This run uses the IHP SG13G2 PDK with a modified .lib file. The gates' delay, capacitance and power values were changed, so the results differ from those of the original IHP SG13G2. The other PDK files (.lef, .gds, wire RC) are unchanged.

`config.mk`:
```
export PLATFORM = ihp-sg13g2
export DESIGN_NAME = video_source_switch
export DESIGN_NICKNAME = d
export VERILOG_FILES = /design/src/rtl/video_source_switch.sv
export SDC_FILE = /design/constraint.sdc
export NUM_CORES = 1
export LEC_CHECK = 0
export BUFFER_PORTS_ARGS = -buffer_cell sg13g2_buf_1
export CAP_MARGIN = 0
export CORE_MARGIN = 20
export CORE_UTILIZATION = 40
export DETAILED_ROUTE_END_ITERATION = 10
export GPL_TIMING_DRIVEN = 0
export LIB_FILES = /design/modified/sg13g2_stdcell_typ_1p20V_25C.lib
export PLACE_DENSITY = 0.72
export SLEW_MARGIN = 20
export SYNTH_ARGS = -nofsm -noshare
export SYNTH_HDL_FRONTEND = slang
export SYNTH_SLANG_ARGS = --single-unit
```
`constraint.sdc`:
```
create_clock -name clk -period 0.8 [get_ports clk]
set_input_delay 0.04 -clock clk [delete_from_list [all_inputs] [get_ports clk]]
set_output_delay 0.04 -clock clk [all_outputs]
set_load 0.1 [all_outputs]
```
`src/rtl/video_source_switch.sv`:
```
// Video source switch: free-running 640x480 fallback timing, core lock/select.
// Optional core-vsync watchdog enabled by VIDEO_SOURCE_SWITCH_TIMEOUT_EN.
module video_source_switch #(
   parameter logic [23:0] FB_COLOR   = 24'hFFFFFF,
   parameter int unsigned LOCK_EDGES = 3,
   parameter int unsigned TIMEOUT_W  = 20
) (
   input  logic       clk,
   input  logic       rst_n,
   input  logic [7:0] core_r,
   input  logic [7:0] core_g,
   input  logic [7:0] core_b,
   input  logic       core_hs,
   input  logic       core_vs,
   input  logic       core_de,
   output logic [7:0] vga_r,
   output logic [7:0] vga_g,
   output logic [7:0] vga_b,
   output logic       vga_hs,
   output logic       vga_vs,
   output logic       vga_de,
   output logic       core_active,
   output logic       core_lost
);

   typedef enum logic {SEEK = 1'b0, CORE = 1'b1} state_e;

   localparam logic [2:0] LOCK = 3'(LOCK_EDGES);

   state_e     state_q, state_d;
   logic [9:0] hcnt_q, hcnt_d;
   logic [9:0] vcnt_q, vcnt_d;
   logic [2:0] edges_q, edges_d;
   logic [2:0] edges_inc;
   logic       vs_prev_q;
   logic       vs_edge;
   logic       timeout;
   logic       lost_d;

   logic        fb_hs, fb_vs, fb_de;
   logic [23:0] fb_col;
   logic [23:0] rgb_d;
   logic        hs_d, vs_d, de_d;

   assign vs_edge   = core_vs & ~vs_prev_q;
   assign edges_inc = edges_q + 3'd1;

   always_comb begin
      hcnt_d = hcnt_q + 10'd1;
      vcnt_d = vcnt_q;
      if (hcnt_q == 10'd799) begin
         hcnt_d = '0;
         vcnt_d = (vcnt_q == 10'd524) ? '0 : vcnt_q + 10'd1;
      end
   end

   assign fb_hs  = (hcnt_q >= 10'd656) && (hcnt_q <= 10'd751);
   assign fb_vs  = (vcnt_q >= 10'd490) && (vcnt_q <= 10'd491);
   assign fb_de  = (hcnt_q < 10'd640) && (vcnt_q < 10'd480);
   assign fb_col = fb_de ? FB_COLOR : 24'h000000;

`ifdef VIDEO_SOURCE_SWITCH_TIMEOUT_EN
   logic [TIMEOUT_W-1:0] wd_q, wd_d;

   assign timeout = &wd_q;

   always_comb begin
      wd_d = wd_q + 1'b1;
      if (vs_edge)
         wd_d = '0;
      else if (timeout)
         wd_d = wd_q;
   end

   always_ff @(posedge clk or negedge rst_n) begin
      if (!rst_n) wd_q <= '0;
      else        wd_q <= wd_d;
   end
`else
   // No watchdog: never times out for any legal width.
   assign timeout = (TIMEOUT_W == 0);
`endif

   always_comb begin
      state_d = state_q;
      edges_d = edges_q;
      lost_d  = 1'b0;
      unique case (state_q)
         SEEK: begin
            if (vs_edge) begin
               edges_d = edges_inc;
               if (edges_inc == LOCK) state_d = CORE;
            end else if (timeout) begin
               edges_d = '0;
            end
         end
         CORE: begin
            if (!vs_edge && timeout) begin
               state_d = SEEK;
               edges_d = '0;
               lost_d  = 1'b1;
            end
         end
      endcase
   end

   // Output mux follows the next state so a switch lands on the locking edge.
   always_comb begin
      rgb_d = fb_col;
      hs_d  = fb_hs;
      vs_d  = fb_vs;
      de_d  = fb_de;
      if (state_d == CORE) begin
         rgb_d = {core_r, core_g, core_b};
         hs_d  = core_hs;
         vs_d  = core_vs;
         de_d  = core_de;
      end
   end

   always_ff @(posedge clk or negedge rst_n) begin
      if (!rst_n) begin
         state_q     <= SEEK;
         hcnt_q      <= '0;
         vcnt_q      <= '0;
         edges_q     <= '0;
         vs_prev_q   <= 1'b0;
         vga_r       <= '0;
         vga_g       <= '0;
         vga_b       <= '0;
         vga_hs      <= 1'b0;
         vga_vs      <= 1'b0;
         vga_de      <= 1'b0;
         core_active <= 1'b0;
         core_lost   <= 1'b0;
      end else begin
         state_q     <= state_d;
         hcnt_q      <= hcnt_d;
         vcnt_q      <= vcnt_d;
         edges_q     <= edges_d;
         vs_prev_q   <= core_vs;
         vga_r       <= rgb_d[23:16];
         vga_g       <= rgb_d[15:8];
         vga_b       <= rgb_d[7:0];
         vga_hs      <= hs_d;
         vga_vs      <= vs_d;
         vga_de      <= de_d;
         core_active <= (state_d == CORE);
         core_lost   <= lost_d;
      end
   end

endmodule

```
`ihp-sg13g2_excerpts/config.mk`:
```
# From ihp-sg13g2/config.mk (excerpt)
# The design's config.mk overrides what is set with ?=.
export DONT_USE_CELLS += \
sg13g2_lgcp_1 \
sg13g2_sighold \
sg13g2_slgcp_1 \
sg13g2_dfrbp_2
export MIN_ROUTING_LAYER    ?= Metal2
export MAX_ROUTING_LAYER    ?= Metal5
```
`ihp-sg13g2_excerpts/tech.lef`:
```
# From ihp-sg13g2/lef/sg13g2_tech.lef (excerpt)
LAYER Metal2
  TYPE ROUTING ;
  DIRECTION VERTICAL ;
  PITCH 0.48 ;
  WIDTH 0.20 ;
END Metal2
LAYER Metal3
  TYPE ROUTING ;
  DIRECTION HORIZONTAL ;
  PITCH 0.42 ;
  WIDTH 0.20 ;
END Metal3
LAYER Metal4
  TYPE ROUTING ;
  DIRECTION VERTICAL ;
  PITCH 0.48 ;
  WIDTH 0.20 ;
END Metal4
LAYER Metal5
  TYPE ROUTING ;
  DIRECTION HORIZONTAL ;
  PITCH 0.42 ;
  WIDTH 0.20 ;
END Metal5
# From ihp-sg13g2/lef/sg13g2_stdcell.lef (excerpt)
SITE CoreSite
  CLASS CORE ;
  SIZE 0.48 BY 3.78 ;
END CoreSite
```
`ihp-sg13g2_excerpts/setRC.tcl`:
```
# From ihp-sg13g2/setRC.tcl (excerpt)
# Resistance in kohm and capacitance in pF, per um of wire. Final timing uses extracted values instead.
set_layer_rc -layer Metal2 -resistance 2.53519E-03 -capacitance 1.69121E-04
set_layer_rc -layer Metal3 -resistance 1.54329E-03 -capacitance 1.82832E-04
set_layer_rc -layer Metal4 -resistance 6.31424E-04 -capacitance 1.66454E-04
set_layer_rc -layer Metal5 -resistance 6.84051E-04 -capacitance 8.57431E-05
set_wire_rc -signal -resistance 2.07259E-03 -capacitance 1.73072E-04
set_wire_rc -clock -resistance 2.48603E-03 -capacitance 1.44812E-04
```
`ihp-sg13g2_excerpts/modified/cells.lib`:
```
/* modified .lib (not the original values) */
/* An excerpt, not the whole library; the values are the modified ones that the flow read. Cells:
   for some kinds of gate, the type with the most instances after synthesis of run 1. Some cells of
   the worst setup path after layout of run 1 are included. Some of that path's arcs have their
   delay table, with only the index points near the path's slews and loads. Of an arc's conditions,
   only those that set its delay on the path are kept. The other tables are samples, cut to their
   first index points. Other cells, attributes and tables are omitted. */
/* /design/modified/sg13g2_stdcell_typ_1p20V_25C.lib (modified) */
library (sg13g2_stdcell_typ_1p20V_25C) {
  delay_model : table_lookup;
  capacitive_load_unit (1,pf);
  leakage_power_unit : "1pW";
  time_unit : "1ns";
  voltage_unit : "1V";
  nom_voltage : 1.2;
  power_lut_template (POWER_7x7ds1) {
    variable_1 : input_transition_time;
    variable_2 : total_output_net_capacitance;
  }
  lu_table_template (TIMING_DELAY_7x7ds1) {
    variable_1 : input_net_transition;
    variable_2 : total_output_net_capacitance;
  }
  power_lut_template (passive_POWER_7x1ds1) {
    variable_1 : input_transition_time;
  }
  cell (sg13g2_a21o_1) {
    area : 12.7008;
    cell_leakage_power : 280.184;
    pin (X) {
      direction : "output";
      function : "((A1*A2)+B1)";
      timing () {
        related_pin : "A1";
        timing_sense : positive_unate;
        timing_type : combinational;
        cell_rise (TIMING_DELAY_7x7ds1) {
          index_1 ("0.0186, 0.0966, 0.174");
          index_2 ("0.001, 0.0234");
          values ( \
            "0.0581535, 0.109051", \
            "0.083983, 0.13497", \
            "0.102288, 0.154084" \
          );
        }
      }
      internal_power () {
        related_pin : "B1";
        rise_power (POWER_7x7ds1) {
          index_1 ("0.0186, 0.0966, 0.174");
          index_2 ("0.001, 0.0234");
          values ( \
            "0.00558849, 0.00596059", \
            "0.00527014, 0.00558593", \
            "0.00527647, 0.00548678" \
          );
        }
      }
    }
    pin (A1) {
      direction : "input";
      capacitance : 0.00263605;
    }
    pin (A2) {
      direction : "input";
      capacitance : 0.00272312;
    }
    pin (B1) {
      direction : "input";
      capacitance : 0.00255268;
    }
  }
  cell (sg13g2_and4_1) {
    area : 14.5152;
    cell_leakage_power : 165.581;
    pin (X) {
      direction : "output";
      function : "(A*B*C*D)";
      timing () {
        related_pin : "A";
        timing_sense : positive_unate;
        timing_type : combinational;
        cell_rise (TIMING_DELAY_7x7ds1) {
          index_1 ("0.0186, 0.0966, 0.174");
          index_2 ("0.001, 0.0234");
          values ( \
            "0.0716833, 0.123889", \
            "0.0906318, 0.14327", \
            "0.106108, 0.159324" \
          );
        }
      }
    }
    pin (A) {
      direction : "input";
      capacitance : 0.00260675;
    }
    pin (B) {
      direction : "input";
      capacitance : 0.00274537;
    }
    pin (C) {
      direction : "input";
      capacitance : 0.00274031;
    }
    pin (D) {
      direction : "input";
      capacitance : 0.00274907;
    }
  }
  cell (sg13g2_buf_1) {
    area : 7.2576;
    pin (X) {
      direction : "output";
      function : "A";
      timing () {
        related_pin : "A";
        timing_sense : positive_unate;
        timing_type : combinational;
        cell_rise (TIMING_DELAY_7x7ds1) {
          index_1 ("0.0186, 0.0966, 0.174");
          index_2 ("0.039, 0.0648");
          values ( \
            "0.0969235, 0.1408", \
            "0.117654, 0.161461", \
            "0.130749, 0.17463" \
          );
        }
      }
    }
    pin (A) {
      direction : "input";
      capacitance : 0.00228602;
    }
  }
  cell (sg13g2_buf_2) {
    area : 9.072;
    pin (X) {
      direction : "output";
      function : "A";
      timing () {
        related_pin : "A";
        timing_sense : positive_unate;
        timing_type : combinational;
        cell_rise (TIMING_DELAY_7x7ds1) {
          index_1 ("0.0186, 0.0966, 0.174");
          index_2 ("0.001, 0.0468");
          values ( \
            "0.0342017, 0.0769832", \
            "0.0570401, 0.100481", \
            "0.0718171, 0.116162" \
          );
        }
      }
    }
    pin (A) {
      direction : "input";
      capacitance : 0.00264545;
    }
  }
  cell (sg13g2_buf_8) {
    area : 23.5872;
    cell_leakage_power : 1260.7;
    pin (X) {
      direction : "output";
      function : "A";
    }
    pin (A) {
      direction : "input";
      capacitance : 0.00865144;
    }
  }
  cell (sg13g2_dfrbpq_1) {
    area : 48.9888;
    cell_leakage_power : 765.774;
    pin (Q) {
      direction : "output";
      function : "IQ";
      timing () {
        related_pin : "CLK";
        timing_sense : non_unate;
        timing_type : rising_edge;
        cell_rise (TIMING_DELAY_7x7ds1) {
          index_1 ("0.0186, 0.0966, 0.174");
          index_2 ("0.001, 0.0234, 0.039");
          values ( \
            "0.107855, 0.152874, 0.182762", \
            "0.133779, 0.179194, 0.209162", \
            "0.151491, 0.196822, 0.226783" \
          );
        }
      }
    }
    pin (CLK) {
      direction : "input";
      capacitance : 0.00354519;
      internal_power () {
        rise_power (passive_POWER_7x1ds1) {
          index_1 ("0.0186, 0.0966");
          values ( \
            "0.00773276, 0.00746235" \
          );
        }
      }
    }
    pin (D) {
      direction : "input";
      capacitance : 0.00181711;
    }
    pin (RESET_B) {
      direction : "input";
      capacitance : 0.00651092;
    }
    ff (IQ,IQN) {
      clear : "RESET_B'";
      clocked_on : "CLK";
      next_state : "D";
    }
  }
  cell (sg13g2_inv_1) {
    area : 5.4432;
    cell_leakage_power : 57.9629;
    pin (Y) {
      direction : "output";
      function : "!(A)";
      timing () {
        related_pin : "A";
        timing_sense : negative_unate;
        timing_type : combinational;
        cell_rise (TIMING_DELAY_7x7ds1) {
          index_1 ("0.0186, 0.0966, 0.174");
          index_2 ("0.001, 0.0234, 0.039");
          values ( \
            "0.0187139, 0.0772562, 0.116605", \
            "0.0362484, 0.115915, 0.156831", \
            "0.045008, 0.146537, 0.192226" \
          );
        }
      }
    }
    pin (A) {
      direction : "input";
      capacitance : 0.0028101;
    }
  }
  cell (sg13g2_mux2_1) {
    area : 18.144;
    cell_leakage_power : 226.632;
    pin (X) {
      direction : "output";
      function : "(!S*A0)+(S*A1)";
      timing () {
        related_pin : "A0";
        timing_sense : positive_unate;
        timing_type : combinational;
        cell_rise (TIMING_DELAY_7x7ds1) {
          index_1 ("0.0186, 0.0966");
          index_2 ("0.001, 0.0234, 0.039");
          values ( \
            "0.0660981, 0.125182, 0.16232", \
            "0.0958103, 0.155173, 0.192392" \
          );
        }
      }
    }
    pin (A0) {
      direction : "input";
      capacitance : 0.00325324;
    }
    pin (A1) {
      direction : "input";
      capacitance : 0.00337499;
    }
    pin (S) {
      direction : "input";
      capacitance : 0.00590886;
    }
  }
  cell (sg13g2_nand2_1) {
    area : 7.2576;
    cell_leakage_power : 99.1196;
    pin (Y) {
      direction : "output";
      function : "!(A*B)";
    }
    pin (A) {
      direction : "input";
      capacitance : 0.0031168;
    }
    pin (B) {
      direction : "input";
      capacitance : 0.00321637;
    }
  }
  cell (sg13g2_nand2_2) {
    area : 10.8864;
    pin (Y) {
      direction : "output";
      function : "!(A*B)";
      timing () {
        related_pin : "A";
        timing_sense : negative_unate;
        timing_type : combinational;
        cell_fall (TIMING_DELAY_7x7ds1) {
          index_1 ("0.0966, 0.174");
          index_2 ("0.001, 0.0468");
          values ( \
            "0.0330917, 0.115522", \
            "0.0411124, 0.139973" \
          );
        }
      }
    }
    pin (A) {
      direction : "input";
      capacitance : 0.00603895;
    }
    pin (B) {
      direction : "input";
      capacitance : 0.00617018;
    }
  }
  cell (sg13g2_nor2_1) {
    area : 7.2576;
    cell_leakage_power : 124.385;
    pin (Y) {
      direction : "output";
      function : "!(A+B)";
    }
    pin (A) {
      direction : "input";
      capacitance : 0.00383126;
    }
    pin (B) {
      direction : "input";
      capacitance : 0.00367802;
    }
  }
  cell (sg13g2_nor4_2) {
    area : 21.7728;
    pin (Y) {
      direction : "output";
      function : "!(A+B+C+D)";
      timing () {
        related_pin : "C";
        timing_sense : negative_unate;
        timing_type : combinational;
        cell_rise (TIMING_DELAY_7x7ds1) {
          index_1 ("0.0186, 0.0966");
          index_2 ("0.001, 0.0468");
          values ( \
            "0.0603831, 0.241894", \
            "0.0760089, 0.259135" \
          );
        }
      }
    }
    pin (A) {
      direction : "input";
      capacitance : 0.00725619;
    }
    pin (B) {
      direction : "input";
      capacitance : 0.00720362;
    }
    pin (C) {
      direction : "input";
      capacitance : 0.0071468;
    }
    pin (D) {
      direction : "input";
      capacitance : 0.0069728;
    }
  }
  cell (sg13g2_o21ai_1) {
    area : 9.072;
    cell_leakage_power : 231.751;
    pin (Y) {
      direction : "output";
      function : "!((A1+A2)*B1)";
      timing () {
        related_pin : "A1";
        timing_sense : negative_unate;
        timing_type : combinational;
        cell_rise (TIMING_DELAY_7x7ds1) {
          index_1 ("0.0186, 0.0966");
          index_2 ("0.001, 0.0234, 0.039");
          values ( \
            "0.0394365, 0.13194, 0.195281", \
            "0.0562555, 0.151059, 0.214566" \
          );
        }
      }
    }
    pin (A1) {
      direction : "input";
      capacitance : 0.003911;
    }
    pin (A2) {
      direction : "input";
      capacitance : 0.0038751;
    }
    pin (B1) {
      direction : "input";
      capacitance : 0.00372317;
    }
  }
  cell (sg13g2_or4_1) {
    area : 14.5152;
    cell_leakage_power : 135.279;
    pin (X) {
      direction : "output";
      function : "(A+B+C+D)";
      timing () {
        related_pin : "A";
        timing_sense : positive_unate;
        timing_type : combinational;
        cell_rise (TIMING_DELAY_7x7ds1) {
          index_1 ("0.0186, 0.0966");
          index_2 ("0.001, 0.0234");
          values ( \
            "0.041881, 0.0850584", \
            "0.0685906, 0.111673" \
          );
        }
      }
    }
    pin (A) {
      direction : "input";
      capacitance : 0.00300191;
    }
    pin (B) {
      direction : "input";
      capacitance : 0.00289669;
    }
    pin (C) {
      direction : "input";
      capacitance : 0.00285869;
    }
    pin (D) {
      direction : "input";
      capacitance : 0.00276346;
    }
  }
  cell (sg13g2_tielo) {
    area : 7.2576;
    cell_leakage_power : 87.929;
    pin (L_LO) {
      direction : "output";
      function : "0";
    }
  }
  cell (sg13g2_xnor2_1) {
    area : 14.5152;
    cell_leakage_power : 342.79;
    pin (Y) {
      direction : "output";
      function : "!(A^B)";
      timing () {
        related_pin : "B";
        timing_sense : positive_unate;
        timing_type : combinational;
        when : "A";
        cell_rise (TIMING_DELAY_7x7ds1) {
          index_1 ("0.0186, 0.0966");
          index_2 ("0.001, 0.0234");
          values ( \
            "0.048331, 0.0957762", \
            "0.071235, 0.11975" \
          );
        }
      }
      internal_power () {
        related_pin : "B";
        rise_power (POWER_7x7ds1) {
          index_1 ("0.0186, 0.0966");
          index_2 ("0.001, 0.0234");
          values ( \
            "0.00620463, 0.00617885", \
            "0.00594163, 0.00606459" \
          );
        }
      }
    }
    pin (A) {
      direction : "input";
      capacitance : 0.00618397;
    }
    pin (B) {
      direction : "input";
      capacitance : 0.00559714;
    }
  }
}
```
(results with the modified .lib)
# Use of the excerpt's cells after synthesis of run 1
[synth_cell_usage]
columns = ["cell_type", "n", "area_um2"]
rows = [
  ["dfrbpq_1", 52, 2547.4],
  ["a21o_1", 25, 317.5],
  ["nand2_1", 13, 94.3],
  ["xnor2_1", 11, 159.7],
  ["nor2_1", 8, 58.1],
  ["inv_1", 7, 38.1],
  ["and4_1", 5, 72.6],
  ["mux2_1", 4, 72.6],
  ["buf_8", 3, 70.8],
  ["nor4_2", 3, 65.3],
  ["or4_1", 3, 43.5],
  ["buf_2", 3, 27.2],
  ["o21ai_1", 3, 27.2],
  ["nand2_2", 1, 10.9],
  ["buf_1", 1, 7.3],
  ["tielo", 1, 7.3],
  ["types not in the excerpt (16)", 49, 513.4],
  ["all cells", 192, 4133.2],
]

# Cell delays on the worst setup path of the routed design of run 1
# Extracted parasitics: loads include the wires, and delays are computed at the effective capacitance, not at the whole load.
[layout_launch]
path_kind = "register to register"
launch_clock_arrival_ns = 0.1331
[layout_arcs]
columns = ["cell_type", "arc", "edges", "input_wire_delay_ns", "input_transition_ns", "fanout", "output_load_pF", "arc_delay_ns", "out_arrival_ns"]
rows = [
  ["dfrbpq_1", "CLK -> Q", "rise -> rise", 0.0000, 0.0307, 5, 0.0249, 0.1596, 0.2927],
  ["and4_1", "A -> X", "rise -> rise", 0.0002, 0.0738, 1, 0.0036, 0.0912, 0.3841],
  ["buf_2", "A -> X", "rise -> rise", 0.0000, 0.0258, 2, 0.0096, 0.0443, 0.4284],
  ["buf_1", "A -> X", "rise -> rise", 0.0001, 0.0188, 8, 0.0415, 0.1009, 0.5295],
  ["nand2_2", "A -> Y", "rise -> fall", 0.0005, 0.1062, 5, 0.0388, 0.1033, 0.6333],
  ["nor4_2", "C -> Y", "fall -> rise", 0.0006, 0.0934, 1, 0.0062, 0.0962, 0.7301],
  ["xnor2_1", "B -> Y", "rise -> rise", 0.0000, 0.0776, 1, 0.0027, 0.0692, 0.7994],
]
[layout_path_end]
arrival_ns = 0.7994
required_ns = 0.8529
slack_ns = 0.0535

(results with the modified .lib)
==> reports/summary.md, run 1 <==
The netlist uses 32 different library cells. The max-slew violation total from the final report was 0; the area fraction of the dominant cell type after synthesis was 0.616. The wire length after detailed routing was 7180 um; the data arrival time of the worst path was 0.80 ns.

The core occupancy in the finished layout was 0.493. The routability congestion estimate was 0.484. The run gives 0.415 as the initial core utilization. Setup slack on the worst reg-to-reg path comes out at 0.05 ns.

The logs give 0 for the final number of hold-violating endpoints and -0.0728 ns for the setup slack at placement. Across the VDD grid, the largest voltage drop is 15600 uV. The floorplan step defined a core boundary enclosing 9950 um^2.

The overall routing resource usage was 0.0497. The logs give 1586 for the number of vias in the routed layout and 0 for the number of nets with antenna violations after detailed routing. On the critical path the largest part of the delay comes from simple AND/OR/NAND/NOR gates. The worst setup path is launched from a register.

On the critical path, the stage with the largest delay is an instance of sg13g2_dfrbpq_1. The area of the die was 20100 um^2. After layout, the worst setup slack is 0.0535 ns.

By area the synthesized netlist is led by sg13g2_dfrbpq_1, sg13g2_a21o_1, sg13g2_xnor2_1. No sink is reached through more buffers than the 2 on the longest clock path. The run gives 0 as the max-fanout violation count. The run gives 0.451 as the part of the total power dissipated in combinational logic.

For the worst relative slew slack, the log shows 0.893. For the post-synthesis sequential area ratio, the log shows 0.616. TritonCTS built the clock tree. The run finished with clean final reports. The final standard cell area without fillers was 4910 um^2. The die is 142 um wide. Counting I/O delays and the setup requirement, the final critical path takes 0.746 ns. Entering global routing, the biggest net connects 9 pins.

Setup repair after global routing left no endpoint under its margin. Dividing total power by cell area gives a power density of 1620 nW/um^2. The biggest area contributor in the post-synthesis netlist is sg13g2_dfrbpq_1.

Clock skew on the completed layout was measured at 0.00343 ns. The cell at the root of the clock tree was sg13g2_buf_4. In this run the worst hold path is classified as primary input to register. Clock latency on the worst-skew pair, taken at its later pin, is 0.14 ns. At the worst endpoint, the required time is 0.85 ns. For the antenna diode instance count, the log shows 0. Static timing analysis puts the maximum clock frequency at 1340 MHz. The post-synthesis average cell area is 21.5 um^2, and the clock slew at the register clock pins of the worst setup and hold paths is 0.03 ns. Among all flip-flop cells after synthesis, the most frequent one is sg13g2_dfrbpq_1. The first TritonRoute pass finished after 4 iterations. After detailed routing, the number of vias per cell comes to 5.62. The number of synthesized register bits was 52.

The run gives 26 as the row count. The design draws 7.95 mW. Internal power comes to 4.18 mW. The DRC violation count after routing was 0. For the pin with the worst max-slew slack, the measured transition is 0.269 ns. In this run the number of H-tree levels came out at 3. The critical path start-end classification was register to register.

CTS sink count: 52. The part of the cycle the worst path needs came out at 0.933. The area growth from synthesis to layout is 18.8%.

The total leakage power was 520 nW. The wire length of the first global-routing pass was 11000 um; the count of mapped cells out of synthesis was 192. The fraction of layout cells with a size suffix above 1 was 0.135.

Summing every instance area after synthesis gives 4130 um^2. The fraction of power spent switching nets was 0.475. Walking the worst path, the cells encountered are and4_1 > buf_2 > buf_1 > nand2_2 > nor4_2 > xnor2_1.

The number of filler cells placed in the layout is 572, and the number of nets in the layout is 309. Setup violations remaining at the end of the flow were counted as 0. The net switching component of the power came out at 3.77 mW. When the netlist entered floorplanning its net count stood at 221. For this run, the slowest stage of the critical path takes 0.16 ns. For the sequential share of power, the log shows 0.418.

The detailed placer's ending HPWL is 5620 um. The number of buffers and inverters on the critical path is 2. The logs give 1 for the synthesis warning total and 9 for the total CTS buffers. The design received a total of 0 well taps at floorplan. The number of antenna violations at the first check in global routing was 0; the global route total overflow was 0. The via count of the first global-routing pass is 1683.

The placed instances occupy a cell area of 4650 um^2. The max-cap check violation count was 0; the share of total power in the clock network was 0.131. The top fanout value on the critical path is 8, and the violation count after the first detailed-route iteration is 81. The quantity of I/O buffers inserted on ports was 56; the number of I/O pins was 58. STA classifies the critical path endpoint as a register.

From bottom edge to top edge, the die measures 142 um. After detailed routing, the average wire length per cell comes to 25.5 um.
[power groups by stage]
stage / Sequential (mW) / Combinational (mW) / Clock [mW]
floorplan: 5.68 / 0.614 / 0
global placement: 3.33 / 3.49 / 0
detailed placement: 3.34 / 3.57 / 0
CTS: 3.32 / 3.62 / 1.07
global route: 3.36 / 3.73 / 1.17
finish: 3.32 / 3.59 / 1.04
[cells by family after synthesis]
| group | share of synthesized area |
|---|---|
| multiplexers | 0.0176 |
| AND/OR/NAND/NOR | 0.174 |
| other | 0.00176 |
| flip-flops | 0.616 |
| XOR/XNOR | 0.0527 |
| AO/OA/AOI/OAI | 0.0948 |
| buffers and inverters | 0.0426 |
[cell usage in the layout, fill, tap and decap left out, types with 2 or more instances in the layout]
| cell type | instances |
|---|---|
| sg13g2_nand3_1 | 11 |
| sg13g2_nor3_1 | 2 |
| sg13g2_or4_1 | 3 |
| sg13g2_xor2_1 | 4 |
| sg13g2_a21oi_1 | 4 |
| sg13g2_or2_1 | 3 |
| sg13g2_nor4_1 | 3 |
| sg13g2_nor3_2 | 3 |
| sg13g2_nor4_2 | 3 |
| sg13g2_nand2b_1 | 5 |
| sg13g2_buf_2 | 8 |
| sg13g2_nor2_1 | 8 |
| sg13g2_mux2_1 | 4 |
| sg13g2_and2_1 | 3 |
| sg13g2_nand2_1 | 12 |
| sg13g2_inv_1 | 7 |
| sg13g2_buf_4 | 15 |
| sg13g2_a21o_1 | 25 |
| sg13g2_buf_1 | 71 |
| sg13g2_nand4_1 | 4 |
| sg13g2_dfrbpq_1 | 51 |
| sg13g2_buf_8 | 3 |
| sg13g2_o21ai_1 | 3 |
| sg13g2_nor2b_1 | 2 |
| sg13g2_nand2_2 | 2 |
| sg13g2_and4_1 | 5 |
| sg13g2_xnor2_1 | 11 |
[final cells by class]
cell class / count / area (um^2) / area share
buffer: 8 / 120 / 0.0244
multi-input combinational: 122 / 1410 / 0.286
inverter: 9 / 56.2 / 0.0115
sequential: 52 / 2550 / 0.519
clock buffer: 13 / 189 / 0.0384
tie: 1 / 7.26 / 0.00148
timing repair buffer: 77 / 584 / 0.119
[routing by layer]
metal   wire length [um]  track usage  vias up  part of all wire
Metal1                 -            -      885                 -
Metal2              4430        0.141      691              0.62
Metal3              2670       0.0663       10              0.37
Metal4                85      0.00118        0             0.012
Metal5                 0            0        -                 0
[what timing repair did]
item / 4_1_cts / 5_1_grt
setup endpoints to repair: 19 / 19
pin swaps: 2 / 1
endpoints found under the hold margin: 1 / 0
setup buffers: 4 / 1
gates resized for setup: 2 / 3
hold buffers: 1 / 0
[registers in the layout, summed over array words and instances, names as in the netlist]
name / cells
edges_q: 3
hcnt_q: 10
state_q: 1
vcnt_q: 10
vga_b: 8
vga_de: 1
vga_g: 8
vga_hs: 1
vga_r: 8
vga_vs: 1
vs_prev_q: 1
[cell usage after synthesis (all sizes together) (4+ instances only)]
cell type	n
mux2	4
xnor2	11
dfrbpq	52
nand2	14
buf	8
nor2	8
nor3	5
and4	5
nand2b	6
inv	9
xor2	4
a21o	25
nand4	4
nor4	6
nand3	11
a21oi	4
[worst paths after layout]
path,startpoint,cells past startpoint,end
min reg2reg,edges_q[1],1,edges_q[1]
min in group asynchronous,rst_n,2,vga_r[6]
max reg2reg,hcnt_q[0],6,vcnt_q[8]
min,core_r[4],2,vga_r[4]
max in group asynchronous,rst_n,5,hcnt_q[0]
max,hcnt_q[0],6,vcnt_q[8]
[metrics by stage]
step,instances,hold WS [ns],setup TNS [ns]
2_1_floorplan,192,0.0622,0
3_3_place_gp,248,0.112,-12.08
4_1_cts,281,0.0203,0
6_report,282,0.0248,0
5_1_grt,282,0.0112,0
3_5_place_dp,263,0.118,-0.901
Power figures use the tool's default switching activity.
==> run 2: changes to the inputs <==
MAX_ROUTING_LAYER = Metal4   (was unset)
(results with the modified .lib)
==> reports/summary.md, run 2 (same netlist as run 1, synthesis figures left out) <==
On the critical path, the stage with the largest delay is an instance of sg13g2_dfrbpq_1. The tool flagged a number of max-cap violations equal to 0. The most frequent standard cell in the layout excluding fill and tap cells is sg13g2_buf_1.

Walking the worst path, the cells encountered are and4_1 > buf_2 > buf_1 > nand2_2 > nor4_2 > xnor2_1. The critical path buffer and inverter count was 2. The routed length per placed instance works out to 25.4 um.

The highest signal layer in the routed design was Metal4. Setup violations remaining at the end of the flow were counted as 0. The first detailed-routing pass ran for 4 iterations. The total leakage power is 520 nW. For the max-fanout violation count, the log shows 0. Across all hold checks on the routed design, the worst slack comes to 0.0252 ns. In this run the horizontal extent of the chip is 142 um. After detailed routing, the wire length on Metal2 is 4310 um. The top cell types in the final layout, fill and taps aside, are sg13g2_buf_1, sg13g2_dfrbpq_1, sg13g2_a21o_1. The die covers 20100 um^2. The Metal3 wirelength from detailed routing came out at 2680 um.

Setup repair after global routing left no endpoint under its margin. In the detailed route, the total length drawn on Metal4 is 175 um. The DRC violation count after routing is 0. STA puts the critical path data required time at 0.85 ns. Compared with the post-synthesis result, the final layout area differs by 18.8%.

The worst relative slew slack came out at 0.893. The routed design has 7160 um of wire. The data arrival time of the worst path was 0.80 ns; the number of antenna violations at the first check in global routing was 0. After clock tree synthesis, the clock-pin slew on the worst setup and hold paths is 0.03 ns.

Initial core utilization: 0.415. In this run the core area contains 26 standard-cell rows. No sink is reached through more buffers than the 2 on the longest clock path.

After the first detailed-routing iteration, the DRC count stood at 95. The tree built by TritonCTS fans out to 52 sinks. The tools report the endpoint class of the critical path as a register. For the final number of hold-violating endpoints, the log shows 0. The tools report the max-slew violation total from the final report as 0.

The run finished with clean final reports. Clock tree synthesis inserted a total of 9 buffers. The global route total overflow is 0.

The worst hold path class is primary input to register. The part of the cycle the worst path needs came out at 0.931. The number of antenna diodes in the final layout is 0. Along the worst path, the maximum fanout reaches 8. For the final setup skew, the log shows 0.00440 ns.

After floorplanning, the core was sized to cover 9950 um^2. The total placed instance area was 4650 um^2; the setup slack at placement was -0.0728 ns. Power spread over the standard cell area amounts to 1620 nW/um^2. TritonCTS built the clock tree. For the tap cell count, the log shows 0.

Number of H-tree branching levels: 3. The worst ir drop on vdd is 15500 uV. Entering global routing, the biggest net connects 9 pins.

The worst path in the final design needs a cycle of 0.745 ns, including I/O delays and setup. The quantity of I/O buffers inserted on ports was 56; the number of filler cells placed in the layout was 572. Across all setup checks in the final design, the least slack found is 0.0548 ns. Using the TritonRoute via totals, the vias-per-cell ratio works out to 5.68. The first global-routing pass estimated 11100 um of wire. Overall routing resource usage: 0.0698.

In the final layout, the registers with the most flip-flops are hcnt_q x10, vcnt_q x10. The tools report the number of nets with antenna violations after detailed routing as 0. For this run, the slowest stage of the critical path takes 0.16 ns. Achievable clock frequency: 1340 MHz. In the final design database the tool counted 309 nets. The critical path start-end classification is register to register. The number of I/O pins came out at 58.

The overall die height works out to 142 um. Routability-driven placement finished with a final weighted congestion of 0.596. After routing the design area is 4910 um^2. The tree is rooted in a sg13g2_buf_4. The tools report the element type at the critical path start as a register. Detailed placement ended at an HPWL of 5620 um. The detailed router placed 1603 vias in this run. The tools report the worst-skew pair later-pin latency as 0.14 ns. The via count of the first global-routing pass was 1696; the fraction of layout cells with a size suffix above 1 was 0.135. Transition time of the tightest slew-check pin: 0.268 ns. The cell family contributing the most delay on the critical path is simple AND/OR/NAND/NOR gates.
-- run 2: cell counts in the layout (fill, tap and decap cells not counted) --
No cell type changed its count.
-- run 2: worst register-to-register path: stages (launching register included) --
cell	delay, ns
sg13g2_dfrbpq_1	0.16
sg13g2_and4_1	0.09
sg13g2_buf_2	0.04
sg13g2_buf_1	0.10
sg13g2_nand2_2	0.10
sg13g2_nor4_2	0.10
sg13g2_xnor2_1	0.07
-- run 2: timing repair --
action,in CTS,in global routing
setup buffers,4,1
gates resized for setup,2,3
pin swaps,2,1
cloned,0,0
hold buffers,1,0
endpoints found under the setup margin,19,19
endpoints found under the hold margin,1,0
-- run 2: path summary, 6_finish.rpt --
check	from	to	slack (ns)	depth (start not counted)
worst min-delay path	core_r[4]	vga_r[4]	0.03	2
max in group asynchronous	rst_n	hcnt_q[0]	0.17	5
worst min register to register	edges_q[1]	edges_q[1]	0.20	1
worst max-delay path	hcnt_q[0]	vcnt_q[8]	0.05	6
worst max register to register	hcnt_q[0]	vcnt_q[8]	0.05	6
min in group asynchronous	rst_n	vga_r[6]	0.10	2
-- run 2: cell type report --
cell class,count,area [um^2],share of cell area
tie cells,1,7.26,0.00148
repair buffers,77,584,0.119
clock buffers,13,189,0.0384
flip-flops and latches,52,2550,0.519
multi-input cells,122,1410,0.286
inverters,9,56.2,0.0115
plain buffers,8,120,0.0244
-- run 2: stage by stage --
| stage | utilization | power [mW] | TNS [ns] | std cells |
|---|---|---|---|---|
| floorplan | - | 6.30 | 0 | 192 |
| global placement | 0.456 | 6.82 | -12.08 | 248 |
| detailed placement | 0.467 | 6.91 | -0.901 | 263 |
| CTS | 0.491 | 8.01 | 0 | 281 |
| global route | 0.493 | 8.26 | 0 | 282 |
| finish | 0.493 | 7.95 | 0 | 282 |
-- run 2: power by group --
group,internal (mW),switching [mW]
combinational,0.599,2.98
sequential,3.16,0.155
clock,0.413,0.635
-- run 2: per-layer routing --
| layer | vias to the layer above | global-route usage |
|---|---|---|
| Metal4 | 0 | 0.00118 |
| Metal3 | 22 | 0.0677 |
| Metal5 | - | - |
| Metal2 | 696 | 0.141 |
| Metal1 | 885 | - |
==> run 3: changes to the inputs <==
SETUP_SLACK_MARGIN = 0.5   (was unset)
(results with the modified .lib)
==> reports/summary.md, run 3 (same netlist as run 1, synthesis figures left out) <==
The overall routing resource usage is 0.0801. After detailed routing, the number of vias per cell comes to 5.76. Setup violations remaining at the end of the flow were counted as 0. At the pin with the least slew margin, the transition time is 0.110 ns. The global route total overflow is 0.

The end of the worst register-to-register path was vga_r[7]. For flop-to-flop paths, the worst setup slack is 0.11 ns. The largest registers in the layout are hcnt_q x10, vcnt_q x10.

In this run the count of I/O pins placed on the die edge is 58. Measured in cells, the most critical reg-to-reg path has a length of 8. The logs give 0 for the tap cell count and 0.415 for the initial core utilization.

Max-cap violations in this run came to 0. Entering global routing, the biggest net connects 9 pins. Fraction of power spent switching nets: 0.431. The first-pass detailed-route iteration total is 4. For the share of total power in the clock network, the log shows 0.113.

STA classifies the critical path startpoint as a register. The logs give 0 for the number of nets with antenna violations after detailed routing and 2 for the maximum root-to-sink buffer count. Data on the critical path arrives at its endpoint at 0.74 ns.

The achievable clock frequency was 1460 MHz; the CTS sink count was 52. The logs give 0 for the number of antenna violations at the first check in global routing and 0 for the antenna diode instance count. At the end of routability-driven placement, the weighted congestion stood at 0.595. The tools report the sum of negative setup slack as 0 ns.

TritonCTS built the clock tree. The min-delay analysis places its worst path in the category primary input to register. At the worst endpoint, the required time is 0.85 ns.

The part of the cycle the worst path needs works out to 0.857. The critical path start-end classification was register to register. The critical path ends at vga_r[7]. The number of nets in the layout was 352; the clock period minus worst slack was 0.685 ns.

The tools report the worst ir drop on vdd as 14900 uV. The run gives 0 as the max-fanout violation count. The post-synthesis to final-layout area growth is 52.7%, and the wire length after detailed routing is 8820 um. The source of the worst register-to-register timing path is edges_q[1]. The core region is 9950 um^2. In this run the worst path has a maximum fanout of 3. The violation count after the first detailed-route iteration was 113. The run gives 4.18 mW as the net switching component of the power.

Cell at the root of the clock tree: sg13g2_buf_4. The DRC violation count after routing was 0. The quantity of I/O buffers inserted on ports is 56. With fillers left out, the area of the finished cells amounts to 6310 um^2. CTS built an H-tree with a depth of 3. The max-slew violation total from the final report was 0.

For this design the static power due to leakage is 475 nW. For the via count of the first global-routing pass, the log shows 1861. The final number of hold-violating endpoints is 0.

Setup repair after global routing could not meet its margin everywhere. The final setup skew is 0.00579 ns, and the fraction of layout cells with a size suffix above 1 is 0.460. The endpoint class of the critical path is a register.

Total placed instance area: 4760 um^2. In this run the core area contains 26 standard-cell rows. The die is 142 um wide.

After clock tree synthesis, the clock-pin slew on the worst setup and hold paths is 0.04 ns. For this design the ratio of total power to cell area is 1540 nW/um^2. The tools report the launch point of the critical path as edges_q[1]. The total CTS buffers was 9.

The most frequent standard cell in the layout excluding fill and tap cells is sg13g2_buf_1. After detailed routing, the average wire length per cell comes to 26.9 um. In the layout the commonest cells are sg13g2_buf_1, sg13g2_dfrbpq_2, sg13g2_buf_8.

Wire length of the first global-routing pass: 12600 um. The hold-critical path depth came out at 2. The logs give 0.517 for the part of the total power dissipated in combinational logic and 0.0196 ns for the tightest hold margin. The tools report the detailed placer's ending HPWL as 5480 um. The tools report the sequential share of power as 0.370.

The clock reaches the later pin of the worst-skew pair after 0.14 ns. The tools report the area of the die as 20100 um^2. For the worst relative slew slack, the log shows 0.956.

The internal power consumption was 5.53 mW. The number of vias in the routed layout came out at 1889. Measured along the y axis, the die boundary spans 142 um.

The run finished with clean final reports.
## run 3: routing by layer
| metal | vias to the layer above | wire (um) | track usage |
|---|---|---|---|
| Metal3 | 43 | 2970 | 0.0713 |
| Metal4 | 0 | 186 | 0 |
| Metal2 | 868 | 5660 | 0.172 |
| Metal1 | 978 | - | - |
| Metal5 | - | 0 | - |
## run 3: power groups by stage
stage	sequential, mW	clock, mW	combinational [mW]
after floorplan	5.80	0	0.665
after global placement	3.43	0	3.55
after detailed placement	3.44	0	3.61
after CTS	3.58	1.12	4.90
after global routing	3.63	1.22	5.19
final	3.59	1.10	5.02
## run 3: worst max-delay path: stages, from the launching register on
cell and delay [ns]:
sg13g2_dfrbpq_2 0.13, sg13g2_inv_2 0.03, sg13g2_nor4_2 0.12, sg13g2_buf_2 0.07, sg13g2_nor4_2 0.02, sg13g2_buf_2 0.05, sg13g2_buf_1 0.05, sg13g2_buf_8 0.04
sg13g2_a21o_1 0.08
## run 3: stage by stage
stage	power [mW]	worst slack, ns	cells	utilization
final	9.71	0.115	328	0.634
after global routing	10.0	0.0786	328	0.634
after CTS	9.60	0.108	303	0.608
after detailed placement	7.05	-0.0574	262	0.478
after global placement	6.98	-0.252	248	0.468
after floorplan	6.46	0.181	192	-
## run 3: worst min path at each step
stage | start | endpoint | slack (ns)
2_1_floorplan | core_vs | vs_prev_q | 0.06
5_1_grt | core_b[6] | vga_b[6] | 0.004
6_report | core_b[4] | vga_b[4] | 0.02
3_5_place_dp | core_vs | vs_prev_q | 0.11
4_1_cts | core_g[1] | vga_g[1] | 0.02
3_3_place_gp | core_vs | vs_prev_q | 0.11
## run 3: layout make-up
cell class | count | area, um^2
Multi-Input combinational cell | 122 | 1470
Fill cell | 418 | 3640
Sequential cell | 52 | 2630
Clock buffer | 16 | 210
Buffer | 8 | 194
Tie cell | 1 | 7.26
Inverter | 9 | 58.1
Timing Repair Buffer | 120 | 1750
## run 3: repair_timing
action | in CTS | in global routing
gates resized for setup | 141 | 20
pin swaps | 24 | 29
hold buffers | 1 | 0
endpoints found under the hold margin | 1 | 0
endpoints found under the setup margin | 108 | 96
setup buffers | 24 | 25
